### config.mk
export PLATFORM = asap7
export DESIGN_NAME = instr_encode_loader_flat
export DESIGN_NICKNAME = d
export VERILOG_FILES = /design/src/rtl/instr_encode_loader_if.sv /design/src/rtl/instr_encode_loader.sv /design/src/flat_wrapper.sv
export SDC_FILE = /design/constraint.sdc
export NUM_CORES = 1
export LEC_CHECK = 0
export BUFFER_PORTS_ARGS = -buffer_cell BUFx2_ASAP7_75t_R
export CAP_MARGIN = 5
export CORE_MARGIN = 1
export CORE_UTILIZATION = 56
export CORNER = TC
export DETAILED_ROUTE_END_ITERATION = 6
export GPL_ROUTABILITY_DRIVEN = 0
export PLACE_DENSITY = 0.87
export SETUP_SLACK_MARGIN = 30.0
export SLEW_MARGIN = 20
export SYNTH_ARGS = -nofsm -noshare
export SYNTH_HDL_FRONTEND = slang
export SYNTH_SLANG_ARGS = --single-unit
### constraint.sdc
# times in ps, capacitances in fF
create_clock -name clk -period 490 [get_ports clk]
set_clock_uncertainty 5 [all_clocks]
set_input_delay 98 -clock clk [delete_from_list [all_inputs] [get_ports clk]]
set_output_delay 98 -clock clk [all_outputs]
set_load 0.5 [all_outputs]
### src/rtl/instr_encode_loader_if.sv
// Bus bundle between a boot host and instr_encode_loader: request fields,
// the request handshake, the instruction-memory write port and session status.
interface instr_encode_loader_if #(
    parameter int ADDR_W = 8,
    parameter int CNT_W  = 9
);
    logic              start;
    logic [ADDR_W-1:0] base_addr;
    logic              in_valid;
    logic              in_ready;
    logic [4:0]        mnem;
    logic [4:0]        rs;
    logic [4:0]        rt;
    logic [4:0]        rd;
    logic [4:0]        shamt;
    logic [15:0]       imm;
    logic [25:0]       target;
    logic              last;
    logic              imem_we;
    logic [ADDR_W-1:0] imem_addr;
    logic [31:0]       imem_wdata;
    logic              busy;
    logic              done;
    logic              err;
    logic [CNT_W-1:0]  count;

    modport master (
        output start, base_addr, in_valid, mnem, rs, rt, rd, shamt, imm, target, last,
        input  in_ready, imem_we, imem_addr, imem_wdata, busy, done, err, count
    );

    modport slave (
        input  start, base_addr, in_valid, mnem, rs, rt, rd, shamt, imm, target, last,
        output in_ready, imem_we, imem_addr, imem_wdata, busy, done, err, count
    );
endinterface

### src/rtl/instr_encode_loader.sv
// Encodes symbolic MIPS instruction requests and writes them sequentially into
// instruction memory. Define NOP_PAD_EN to pad each session with NOPs to a 4-word boundary.
module instr_encode_loader #(
    parameter int ADDR_W = 8,
    parameter int CNT_W  = 9
) (
    input  logic                  clk,
    input  logic                  clrn,
    instr_encode_loader_if.slave  bus
);

    localparam logic [2:0] IDLE   = 3'd0;
    localparam logic [2:0] ACCEPT = 3'd1;
    localparam logic [2:0] WRITE  = 3'd2;
`ifdef NOP_PAD_EN
    localparam logic [2:0] PAD    = 3'd3;
`endif
    localparam logic [2:0] DONE   = 3'd4;

    logic [2:0]        state;
    logic [ADDR_W-1:0] wptr;
    logic [ADDR_W-1:0] imem_addr;
    logic [31:0]       imem_wdata;
    logic [CNT_W-1:0]  count;
    logic              busy;
    logic              err;
    logic              last_q;
    logic              legal;
    logic              imem_we;
    logic [31:0]       enc_word;

    assign legal = (bus.mnem < 5'd20);

    // Unused fields of each format are forced to zero here
    always_comb begin
        enc_word = 32'd0;
        case (bus.mnem)
            5'd0:  enc_word = {6'b000000, bus.rs, bus.rt, bus.rd, 5'd0, 6'b100000};
            5'd1:  enc_word = {6'b000000, bus.rs, bus.rt, bus.rd, 5'd0, 6'b100010};
            5'd2:  enc_word = {6'b000000, bus.rs, bus.rt, bus.rd, 5'd0, 6'b100100};
            5'd3:  enc_word = {6'b000000, bus.rs, bus.rt, bus.rd, 5'd0, 6'b100101};
            5'd4:  enc_word = {6'b000000, bus.rs, bus.rt, bus.rd, 5'd0, 6'b100110};
            5'd5:  enc_word = {6'b000000, 5'd0, bus.rt, bus.rd, bus.shamt, 6'b000000};
            5'd6:  enc_word = {6'b000000, 5'd0, bus.rt, bus.rd, bus.shamt, 6'b000010};
            5'd7:  enc_word = {6'b000000, 5'd0, bus.rt, bus.rd, bus.shamt, 6'b000011};
            5'd8:  enc_word = {6'b000000, bus.rs, 15'd0, 6'b001000};
            5'd9:  enc_word = {6'b001000, bus.rs, bus.rt, bus.imm};
            5'd10: enc_word = {6'b001100, bus.rs, bus.rt, bus.imm};
            5'd11: enc_word = {6'b001101, bus.rs, bus.rt, bus.imm};
            5'd12: enc_word = {6'b001110, bus.rs, bus.rt, bus.imm};
            5'd13: enc_word = {6'b100011, bus.rs, bus.rt, bus.imm};
            5'd14: enc_word = {6'b101011, bus.rs, bus.rt, bus.imm};
            5'd15: enc_word = {6'b000100, bus.rs, bus.rt, bus.imm};
            5'd16: enc_word = {6'b000101, bus.rs, bus.rt, bus.imm};
            5'd17: enc_word = {6'b001111, 5'd0, bus.rt, bus.imm};
            5'd18: enc_word = {6'b000010, bus.target};
            5'd19: enc_word = {6'b000011, bus.target};
            default: enc_word = 32'd0;
        endcase
    end

    // Session FSM; a write at the top address ends the session so wptr never wraps
    always_ff @(posedge clk or negedge clrn) begin
        if (!clrn) begin
            state      <= IDLE;
            wptr       <= '0;
            imem_addr  <= '0;
            imem_wdata <= 32'd0;
            count      <= '0;
            busy       <= 1'b0;
            err        <= 1'b0;
            last_q     <= 1'b0;
        end else begin
            case (state)
                IDLE: begin
                    if (bus.start) begin
                        wptr  <= bus.base_addr;
                        count <= '0;
                        err   <= 1'b0;
                        busy  <= 1'b1;
                        state <= ACCEPT;
                    end
                end
                ACCEPT: begin
                    if (bus.in_valid) begin
                        if (legal) begin
                            imem_wdata <= enc_word;
                            imem_addr  <= wptr;
                            last_q     <= bus.last;
                            state      <= WRITE;
                        end else begin
                            err <= 1'b1;
                            if (bus.last) begin
                                state <= DONE;
                            end
                        end
                    end
                end
                WRITE: begin
                    count <= count + CNT_W'(1);
                    if (wptr == {ADDR_W{1'b1}}) begin
                        err   <= 1'b1;
                        state <= DONE;
                    end else begin
                        wptr <= wptr + ADDR_W'(1);
                        if (last_q) begin
`ifdef NOP_PAD_EN
                            imem_addr  <= wptr + ADDR_W'(1);
                            imem_wdata <= 32'd0;
                            state      <= PAD;
`else
                            state <= DONE;
`endif
                        end else begin
                            state <= ACCEPT;
                        end
                    end
                end
`ifdef NOP_PAD_EN
                PAD: begin
                    if (wptr[1:0] == 2'b00) begin
                        state <= DONE;
                    end else begin
                        count <= count + CNT_W'(1);
                        if (wptr == {ADDR_W{1'b1}}) begin
                            err   <= 1'b1;
                            state <= DONE;
                        end else begin
                            wptr      <= wptr + ADDR_W'(1);
                            imem_addr <= wptr + ADDR_W'(1);
                        end
                    end
                end
`endif
                DONE: begin
                    busy  <= 1'b0;
                    state <= IDLE;
                end
                default: state <= IDLE;
            endcase
        end
    end

    always_comb begin
        imem_we = (state == WRITE);
`ifdef NOP_PAD_EN
        if (state == PAD && wptr[1:0] != 2'b00) begin
            imem_we = 1'b1;
        end
`endif
    end

    assign bus.in_ready   = (state == ACCEPT);
    assign bus.imem_we    = imem_we;
    assign bus.imem_addr  = imem_addr;
    assign bus.imem_wdata = imem_wdata;
    assign bus.busy       = busy;
    assign bus.done       = (state == DONE);
    assign bus.err        = err;
    assign bus.count      = count;

endmodule
### src/flat_wrapper.sv
// flat-port wrapper written by rule: the top's interface ports become plain ports
module instr_encode_loader_flat 
#(
    parameter int ADDR_W = 8,
    parameter int CNT_W  = 9
)
  (clk, clrn, bus_start, bus_base_addr, bus_in_valid, bus_mnem, bus_rs, bus_rt, bus_rd, bus_shamt, bus_imm, bus_target, bus_last, bus_in_ready, bus_imem_we, bus_imem_addr, bus_imem_wdata, bus_busy, bus_done, bus_err, bus_count);
  instr_encode_loader_if #(.ADDR_W(ADDR_W), .CNT_W(CNT_W)) bus_i ();
  input  logic clk;
  input  logic clrn;
  input wire logic [$bits(bus_i.start)-1:0] bus_start;
  input wire logic [$bits(bus_i.base_addr)-1:0] bus_base_addr;
  input wire logic [$bits(bus_i.in_valid)-1:0] bus_in_valid;
  input wire logic [$bits(bus_i.mnem)-1:0] bus_mnem;
  input wire logic [$bits(bus_i.rs)-1:0] bus_rs;
  input wire logic [$bits(bus_i.rt)-1:0] bus_rt;
  input wire logic [$bits(bus_i.rd)-1:0] bus_rd;
  input wire logic [$bits(bus_i.shamt)-1:0] bus_shamt;
  input wire logic [$bits(bus_i.imm)-1:0] bus_imm;
  input wire logic [$bits(bus_i.target)-1:0] bus_target;
  input wire logic [$bits(bus_i.last)-1:0] bus_last;
  output wire logic [$bits(bus_i.in_ready)-1:0] bus_in_ready;
  output wire logic [$bits(bus_i.imem_we)-1:0] bus_imem_we;
  output wire logic [$bits(bus_i.imem_addr)-1:0] bus_imem_addr;
  output wire logic [$bits(bus_i.imem_wdata)-1:0] bus_imem_wdata;
  output wire logic [$bits(bus_i.busy)-1:0] bus_busy;
  output wire logic [$bits(bus_i.done)-1:0] bus_done;
  output wire logic [$bits(bus_i.err)-1:0] bus_err;
  output wire logic [$bits(bus_i.count)-1:0] bus_count;
  assign bus_i.start = bus_start;
  assign bus_i.base_addr = bus_base_addr;
  assign bus_i.in_valid = bus_in_valid;
  assign bus_i.mnem = bus_mnem;
  assign bus_i.rs = bus_rs;
  assign bus_i.rt = bus_rt;
  assign bus_i.rd = bus_rd;
  assign bus_i.shamt = bus_shamt;
  assign bus_i.imm = bus_imm;
  assign bus_i.target = bus_target;
  assign bus_i.last = bus_last;
  assign bus_in_ready = bus_i.in_ready;
  assign bus_imem_we = bus_i.imem_we;
  assign bus_imem_addr = bus_i.imem_addr;
  assign bus_imem_wdata = bus_i.imem_wdata;
  assign bus_busy = bus_i.busy;
  assign bus_done = bus_i.done;
  assign bus_err = bus_i.err;
  assign bus_count = bus_i.count;
  instr_encode_loader #(.ADDR_W(ADDR_W), .CNT_W(CNT_W)) u_core (.clk(clk), .clrn(clrn), .bus(bus_i));
endmodule
==> results_dict.tcl, run 1 <==
set metrics [dict create \
    status "finished clean" \
    yosysWarnings 1 \
    dp_hpwl_um 885 \
    worst_slew_pin_slew_ps 182 \
    hold_buffers 0 \
    wl_per_cell_um 1.84 \
    synthXorXnorAreaFrac 0.0186 \
    drt-pass1-iter-count 4 \
    hp-start "bus_base_addr[4]" \
    path_max_fanout 16 \
    worstPathCellList "NAND2x1 -> OR2x2 -> INVx8 -> BUFx2" \
    max_freq_ghz 2.68 \
    critical-path-slowest-cell "DFFASRHQNx1" \
    worst_ir_drop_vdd_v 0.00302 \
    dr_wl_m3_um 574 \
    rsz0062_at_grt "false" \
    n_antenna_cell 0 \
    synth-adder-area-share 0 \
    max_stage_delay_ps 92 \
    num_rows 35 \
    finalCritPeriodShare 0.762 \
    min_path_type "input port to register" \
    cts_setup_buffers 0 \
    htree_levels 3 \
    synth-compound-area-share 0.270 \
    pin_count 134 \
    hold_viol 0 \
    grt_pass1_wl_um 1880 \
    path_clk_slew_ps 33 \
    m4_length_um 148 \
    cp.required_ps 387 \
    synth_comb_area_leader "compound AO/OA/AOI/OAI gates" \
    num_vias 4269 \
    syn_to_final_growth_pct 27.8 \
    cp_num_buf_inv 2 \
    synthesis.instances 371 \
    setup_ws_ps 117 \
    syn_area_um2 51.7 \
    path_class "register to output pin" \
    cts.path.max_buffers 2 \
    die_x_um 11.6 \
    postSynthAreaPerCell_um2 0.139 \
    report.final.slew_viol_count 0 \
    vias_per_cell 6.78 \
    final_common_cell "BUFx2" \
    synth.area.top_cells "DFFASRHQNx1 (45%), OA21x2 (8.3%), INVx1 (5.5%)" \
    m2_length_um 366 \
    p_leak_nw 44.9 \
    cp-end-kind "output pin" \
    first_iter_violations 168 \
    synthDistinctLibCells 34 \
    cts_tree "done" \
    cts_buffers 9 \
    tns_ps 0 \
    finalCriticalPeriod_ps 373 \
    yosys.area_share.simple 0.158 \
    ys_seq_area_frac 0.455 \
    cts_resized 0 \
    grt_max_degree 48 \
    pre_cts_ws_ps 92.0 \
    design.core.area_um2 90.3 \
    initial_core_util 0.572 \
    postRouteAntennaNets 0 \
    cp-startpoint "u_core.state[0]$_DFFE_PN0P_" \
    drc 0 \
    port-buffer-count 132 \
    dieArea_um2 135 \
    grt_use_total 0.106 \
    synth_seq_cells 62 \
    wl_um 1160 \
    critical_path.top_delay_family "flip-flops" \
    drive_gt1_frac 0.418 \
    yosysTopAreaCellShare 0.455 \
    cap_violations 0 \
    p_per_area_nw_per_um2 10600 \
    overflow 0 \
    finalSetupViolCount 0 \
    routed.top_layer "M5" \
    final_cell_mix "BUFx2 (142), INVx1 (65), DFFASRHQNx1 (62), TIEHIx1 (62), OA21x2 (42)" \
    yosys.area.top_type "DFFASRHQNx1" \
    die_y_um 11.6 \
    clockRootBuffer "BUFx2" \
    cp-start-kind "register" \
    reg2reg_from "u_core.state[1]$_DFFE_PN0P_" \
    arrival_ps 270 \
    clock_latency_ps 62 \
    relSlewSlack 0.433 \
    nets 635 \
    r2r_slack_ps 141 \
    cts_sinks 62 \
    grt_pass1_vias 4164 \
]
cells in the mapped netlist, drive strengths merged:
cell and number:
INV 68, NAND2 26, TIELO 1, AND2 8
OA21 42, AO21 21, AOI22 2, AND3 17
OR4 4, AOI21 5, XNOR2 4, OR2 7
AND4 3, BUF 22, AO222 11, OA211 4
AO221 14, OR3 14, OR5 1, AO32 10
DFFASRHQN 62, XOR2 2, NOR2 12, TIEHI 1
OAI21 6, AO22 2, AOI211 2
layout make-up:
class | count | area, um2
clock inverter | 1 | 0.0729
inverter | 68 | 3.11
fill | 478 | 24.3
sequential | 62 | 23.5
clock buffer | 15 | 1.69
tie | 63 | 2.76
multi-input combinational | 217 | 23.1
tap | 70 | 2.04
timing repair buffer | 134 | 9.80
power breakdown:
| group | total, mW | internal (mW) | switching [mW] |
|---|---|---|---|
| clock network | 0.113 | 0.0601 | 0.0529 |
| registers | 0.288 | 0.239 | 0.0483 |
| logic | 0.302 | 0.169 | 0.134 |
worst register-to-register path, stage delays in order, from the launching register on:
cell	delay (ps)
DFFASRHQNx1	89
NAND2x1	34
OR3x1	40
OR2x2	32
BUFx3	64
AO221x1	46
OA21x2	22
per-stage QoR:
stage,utilization,std cells,total power [mW],hold WS (ps),area (um2)
after floorplan,-,432,0.504,51.2,54.3
after global placement,0.712,614,0.588,53.3,64.3
after detailed placement,0.712,614,0.594,54.6,64.3
after CTS,0.731,630,0.705,45.7,66.1
after global routing,0.731,630,0.730,42.7,66.1
final,0.731,630,0.703,47.7,66.1
final timing paths:
check,cells after the start,endpoint
setup / recovery,4,bus_imem_we
hold / removal,3,u_core.wptr[4]$_DFFE_PN0P_
setup reg to reg,6,u_core.bus.imem_wdata[29]$_DFFE_PN0P_
hold reg to reg,1,u_core.bus.busy$_DFFE_PN0P_
max in group asynchronous,2,u_core.state[2]$_DFFE_PN0P_
min in group asynchronous,1,u_core.bus.imem_wdata[14]$_DFFE_PN0P_
layer usage:
metal / vias up / track usage
M1: 1587 / -
M2: 2252 / 0.217
M3: 341 / 0.215
M4: 89 / 0.0420
M5: 0 / 0.0465
M6: 0 / 0
M7: - / 0
kinds of logic (layout without fill, tap and decap cells):
family / count (synthesis) / in the layout
compound gates: 119 / 119
xor+xnor: 6 / 6
buf+inv: 90 / 218
flops: 62 / 62
other cells: 2 / 63
simple gates: 92 / 92
sequential cells by signal, summed over array words and instances, names as in the netlist:
name	cells
u_core.last_q	1
u_core.bus.count	9
u_core.bus.busy	1
u_core.wptr	8
u_core.state	3
u_core.bus.err	1
u_core.bus.imem_wdata	31
u_core.bus.imem_addr	8
Note: power is estimated with default switching activity, not from simulation.
==> run 2: changes to the inputs <==
CORE_UTILIZATION = 47   (was 56)
PLACE_DENSITY = 0.78   (was 0.87)
clock period = 310 ps   (was 490 ps; I/O delays follow)
==> results_dict.tcl, run 2 (same netlist as run 1, synthesis figures left out) <==
set metrics [dict create \
    status "finished clean" \
    cp_num_buf_inv 3 \
    tns_ps 0 \
    power_frac_clock 0.135 \
    grt_use_total 0.0948 \
    first_iter_violations 107 \
    cp.required_ps 243 \
    design.core.area_um2 107 \
    cts_sinks 62 \
    largest_register_ffs 31 \
    num_vias 4378 \
    setup_ws_ps 23.8 \
    drc 0 \
    path_class "register to output pin" \
    grt_pass1_vias 4220 \
    critical-path-slowest-cell "DFFASRHQNx1" \
    rsz0062_at_grt "true" \
    port-buffer-count 132 \
    reg_top3 "u_core.bus.imem_wdata: 31 flops, u_core.bus.count: 9 flops" \
    worst_slew_pin_slew_ps 112 \
    grt_pass1_wl_um 1890 \
    pre_cts_ws_ps 10.3 \
    worst_ir_drop_vdd_v 0.00692 \
    clock_latency_ps 61 \
    report.final.slew_viol_count 0 \
    m4_length_um 155 \
    path_clk_slew_ps 30 \
    pin_count 134 \
    syn_to_final_growth_pct 35.3 \
    final_common_cell "BUFx2" \
    crit_path_frequent_cell "BUFx6f" \
    cts_buffers 9 \
    power_frac_seq 0.384 \
    dr_wl_m3_um 593 \
    intPower_mw 0.771 \
    p_sw_frac 0.332 \
    pwr-share-comb 0.481 \
    cts.path.max_buffers 2 \
    p_per_area_nw_per_um2 16500 \
    die_y_um 12.5 \
    dp_hpwl_um 916 \
    finalCritPeriodShare 0.923 \
    overflow 0 \
    relSlewSlack 0.651 \
    max_stage_delay_ps 69 \
    die_x_um 12.5 \
    regMostFlops "u_core.bus.imem_wdata" \
    finalCriticalPeriod_ps 286 \
    m2_length_um 400 \
    multiInputGateArea_um2 23.6 \
    p_leak_nw 51.5 \
    hold_viol 0 \
    final_cell_mix "BUFx2 (139), INVx1 (64), DFFASRHQNx1 (62), TIEHIx1 (62), OA21x2 (42)" \
    max_freq_ghz 3.49 \
    path_max_fanout 5 \
    drt-pass1-iter-count 4 \
    drive_gt1_frac 0.458 \
    seqCellArea_um2 23.5 \
    grt_max_degree 48 \
    clockRootBuffer "BUFx2" \
    cp-end-kind "output pin" \
    n_antenna_cell 0 \
    fillers 615 \
    finalSetupViolCount 0 \
    initial_core_util 0.483 \
    cap_violations 0 \
    cp-start-kind "register" \
    min_path_type "input port to asynchronous set/reset pin" \
    wl_um 1220 \
    cts_tree "done" \
    arrival_ps 219 \
    nets 667 \
    p_sw_mw 0.384 \
    dieArea_um2 156 \
    htree_levels 3 \
    worstPathCellList "BUFx6f -> NAND2x2 -> OR2x6 -> INVx8 -> BUFx6f" \
    wl_per_cell_um 1.83 \
    post-route-util 0.654 \
    postRouteAntennaNets 0 \
    critical_path.top_delay_family "flip-flops" \
    num_rows 38 \
    vias_per_cell 6.58 \
]
[run 2: cell types whose count changed in the layout (fill, tap and decap cells not counted), sizes merged]
cell / delta
BUF: +29
[run 2: path summary, 6_finish.rpt]
path                       slack (ps)  depth (start not counted)                               endpoint                         from
max                                24                          5                            bus_imem_we  u_core.state[0]$_DFFE_PN0P_
min                                 7                          1        u_core.bus.count[2]$_DFFE_PN0P_                         clrn
max reg2reg                        27                          5             u_core.wptr[0]$_DFFE_PN0P_   u_core.wptr[3]$_DFFE_PN0P_
min reg2reg                        53                          1            u_core.bus.busy$_DFFE_PN0P_  u_core.bus.busy$_DFFE_PN0P_
max in group asynchronous         204                          2  u_core.bus.imem_wdata[22]$_DFFE_PN0P_                         clrn
min in group clk                   15                          2  u_core.bus.imem_wdata[21]$_DFFE_PN0P_                    bus_rs[0]
[run 2: metal layers]
layer,up-vias,track usage,part of all wire
M1,1648,-,-
M2,2345,0.194,0.33
M3,305,0.186,0.49
M4,80,0.0500,0.13
M5,0,0.0382,0.056
M6,0,0,0
M7,-,0,0
[run 2: repair_timing]
action,in CTS,in global routing
gates resized for setup,10,13
hold buffers,0,0
cloned,0,1
setup endpoints to repair,35,34
pin swaps,6,1
setup buffers,6,6
hold endpoints to repair,0,0
[run 2: area by class of cell]
type / count / area share
multi-input combinational: 217 / 0.338
sequential: 62 / 0.336
timing repair buffer: 165 / 0.188
inverter: 68 / 0.0455
tie: 63 / 0.0394
tap: 76 / 0.0317
clock buffer: 13 / 0.0202
timing repair inverter: 1 / 0.00125
[run 2: stage by stage]
| stage | hold WS, ps | instance area [um2] | power [mW] | instances |
|---|---|---|---|---|
| 6_report | 7.29 | 69.9 | 1.16 | 665 |
| 5_1_grt | 3.52 | 69.9 | 1.20 | 665 |
| 3_3_place_gp | 53.5 | 66.4 | 0.956 | 639 |
| 3_5_place_dp | 53.8 | 66.4 | 0.965 | 639 |
| 2_1_floorplan | 35.8 | 54.4 | 0.797 | 432 |
| 4_1_cts | 6.66 | 68.7 | 1.14 | 658 |
[run 2: power by group through the flow]
stage	combinational [mW]	clock, mW	sequential [mW]
after detailed placement	0.517	0	0.448
after global routing	0.585	0.165	0.451
final	0.556	0.156	0.444
after global placement	0.509	0	0.447
after floorplan	0.354	0	0.443
after CTS	0.537	0.157	0.441
==> run 3: changes to the inputs <==
BUFFER_PORTS_ARGS = default   (was -buffer_cell BUFx2_ASAP7_75t_R)
CORE_MARGIN = 0.5   (was 1)
CORE_UTILIZATION = 57   (was 47)
DONT_BUFFER_PORTS = 1   (was default)
RECOVER_POWER = 50   (was default)
==> results_dict.tcl, run 3 (same netlist as run 1, synthesis figures left out) <==
set metrics [dict create \
    port-buffer-count 0 \
    cts_sinks 62 \
    crit_path_frequent_cell "NAND2x1" \
    rsz0062_at_grt "true" \
    cap_violations 0 \
    num_vias 3838 \
    max_stage_delay_ps 64 \
    worstHoldEndpoint "u_core.bus.imem_wdata[21]$_DFFE_PN0P_" \
    design.core.area_um2 89.3 \
    grt_max_degree 63 \
    relSlewSlack 0.124 \
    reg2reg_from "u_core.state[2]$_DFFE_PN0P_" \
    critical-path-slowest-cell "DFFASRHQNx1" \
    min_path_type "input port to register" \
    cts_tree "done" \
    tns_ps 0 \
    die_y_um 10.5 \
    cp-start-kind "register" \
    finalSetupViolCount 0 \
    drc 0 \
    drive_gt1_frac 0.302 \
    wl_um 1050 \
    n_antenna_cell 0 \
    final_common_cell "INVx1" \
    setup_ws_ps 27.7 \
    p_leak_nw 40.1 \
    post-place-cells 493 \
    dp_hpwl_um 753 \
    reg_top3 "u_core.bus.imem_wdata: 31 flops, u_core.bus.count: 9 flops" \
    htree_levels 3 \
    min_delay_path_depth 2 \
    dieArea_um2 111 \
    fin_cells 534 \
    grt_pass1_wl_um 1670 \
    pre_cts_ws_ps 19.1 \
    regMostFlops "u_core.bus.imem_wdata" \
    cp.required_ps 351 \
    r2r_slack_ps 28 \
    grt_pass1_vias 3729 \
    finalCriticalPeriod_ps 282 \
    postRouteAntennaNets 0 \
    path_class "register to register" \
    report.final.slew_viol_count 0 \
    worst_r2r_path_depth 7 \
    p_per_area_nw_per_um2 17100 \
    finalPower_mw 1.02 \
    drt-pass1-iter-count 4 \
    cp-end-kind "register" \
    clockRootBuffer "BUFx2" \
    worst_slew_pin_slew_ps 280 \
    max_freq_ghz 3.54 \
    final_cell_mix "INVx1 (65), DFFASRHQNx1 (62), TIEHIx1 (62), OA21x2 (42), BUFx2 (26)" \
    initial_core_util 0.579 \
    vias_per_cell 7.19 \
    path_max_fanout 47 \
    grt_use_total 0.118 \
    cts_buffers 9 \
    first_iter_violations 103 \
    finalCritPeriodShare 0.911 \
    path_clk_slew_ps 32 \
    clock_latency_ps 63 \
    hold_viol 0 \
    overflow 0 \
    num_rows 35 \
    largest_register_ffs 31 \
    worstPathCellList "BUFx3 -> NAND2x1 -> OR3x1 -> OR2x2 -> BUFx16f -> NAND2x1 -> OA21x2" \
    hp-start "bus_target[21]" \
    arrival_ps 324 \
    wl_per_cell_um 1.97 \
    syn_to_final_growth_pct 15.4 \
    nets 539 \
    die_x_um 10.5 \
    rr_endpoint "u_core.bus.imem_wdata[26]$_DFFE_PN0P_" \
    post-route-util 0.668 \
    status "finished clean" \
    pin_count 134 \
    worst_ir_drop_vdd_v 0.00473 \
    cts.path.max_buffers 2 \
]
-- run 3: area by class of cell --
cell class | instances | area (um2)
fillers | 486 | 29.7
multi-input cells | 217 | 23.3
well taps | 70 | 2.04
inverters | 68 | 3.13
clock inverters | 4 | 0.335
repair buffers | 37 | 3.32
clock buffers | 12 | 1.14
repair inverters | 1 | 0.0875
flip-flops and latches | 62 | 23.5
tie cells | 63 | 2.76
-- run 3: worst max-delay path by stage --
stage / startpoint / end / slack [ps] / depth (start not counted)
3_5_place_dp: u_core.wptr[3]$_DFFE_PN0P_ / u_core.wptr[5]$_DFFE_PN0P_ / 19 / 5
6_report: u_core.state[2]$_DFFE_PN0P_ / u_core.bus.imem_wdata[26]$_DFFE_PN0P_ / 28 / 7
4_1_cts: u_core.state[2]$_DFFE_PN0P_ / bus_imem_we / 27 / 4
2_1_floorplan: u_core.wptr[0]$_DFFE_PN0P_ / u_core.wptr[5]$_DFFE_PN0P_ / 27 / 6
3_3_place_gp: u_core.wptr[3]$_DFFE_PN0P_ / u_core.wptr[5]$_DFFE_PN0P_ / 22 / 5
5_1_grt: u_core.state[2]$_DFFE_PN0P_ / u_core.bus.imem_wdata[26]$_DFFE_PN0P_ / 23 / 7
-- run 3: metal layers --
layer / vias up / GRT usage / routed length (um)
M7: - / 0 / 0
M6: 0 / 0 / 0
M5: 0 / 0.0588 / 78
M4: 105 / 0.0427 / 129
M3: 319 / 0.231 / 503
M2: 2019 / 0.249 / 341
M1: 1395 / - / -
-- run 3: critical path: cells and delay by family, from the launching register on --
kind,cells,cell delay (ps)
AO/OA/AOI/OAI,1,24
AND/OR/NAND/NOR,4,103
flip-flops,1,64
buffers and inverters,2,49
-- run 3: per-stage QoR --
step | hold slack [ps] | instance area, um2
detailed placement | 36.5 | 55.8
CTS | 0.584 | 58.7
floorplan | 35.8 | 54.4
global placement | 36.7 | 55.8
finish | 7.08 | 59.6
global route | 2.43 | 59.6
-- run 3: timing repair --
action	CTS	global route
setup endpoints to repair	11	29
endpoints found under the hold margin	71	3
setup buffers	5	5
hold buffers	11	3
gates cloned	0	1
pin swaps	1	5
-- run 3: report_power, final --
group | internal [mW] | total [mW] | switching [mW]
combinational | 0.220 | 0.423 | 0.203
sequential | 0.378 | 0.440 | 0.0618
clock | 0.0651 | 0.155 | 0.0900
total | 0.663 | 1.02 | 0.355
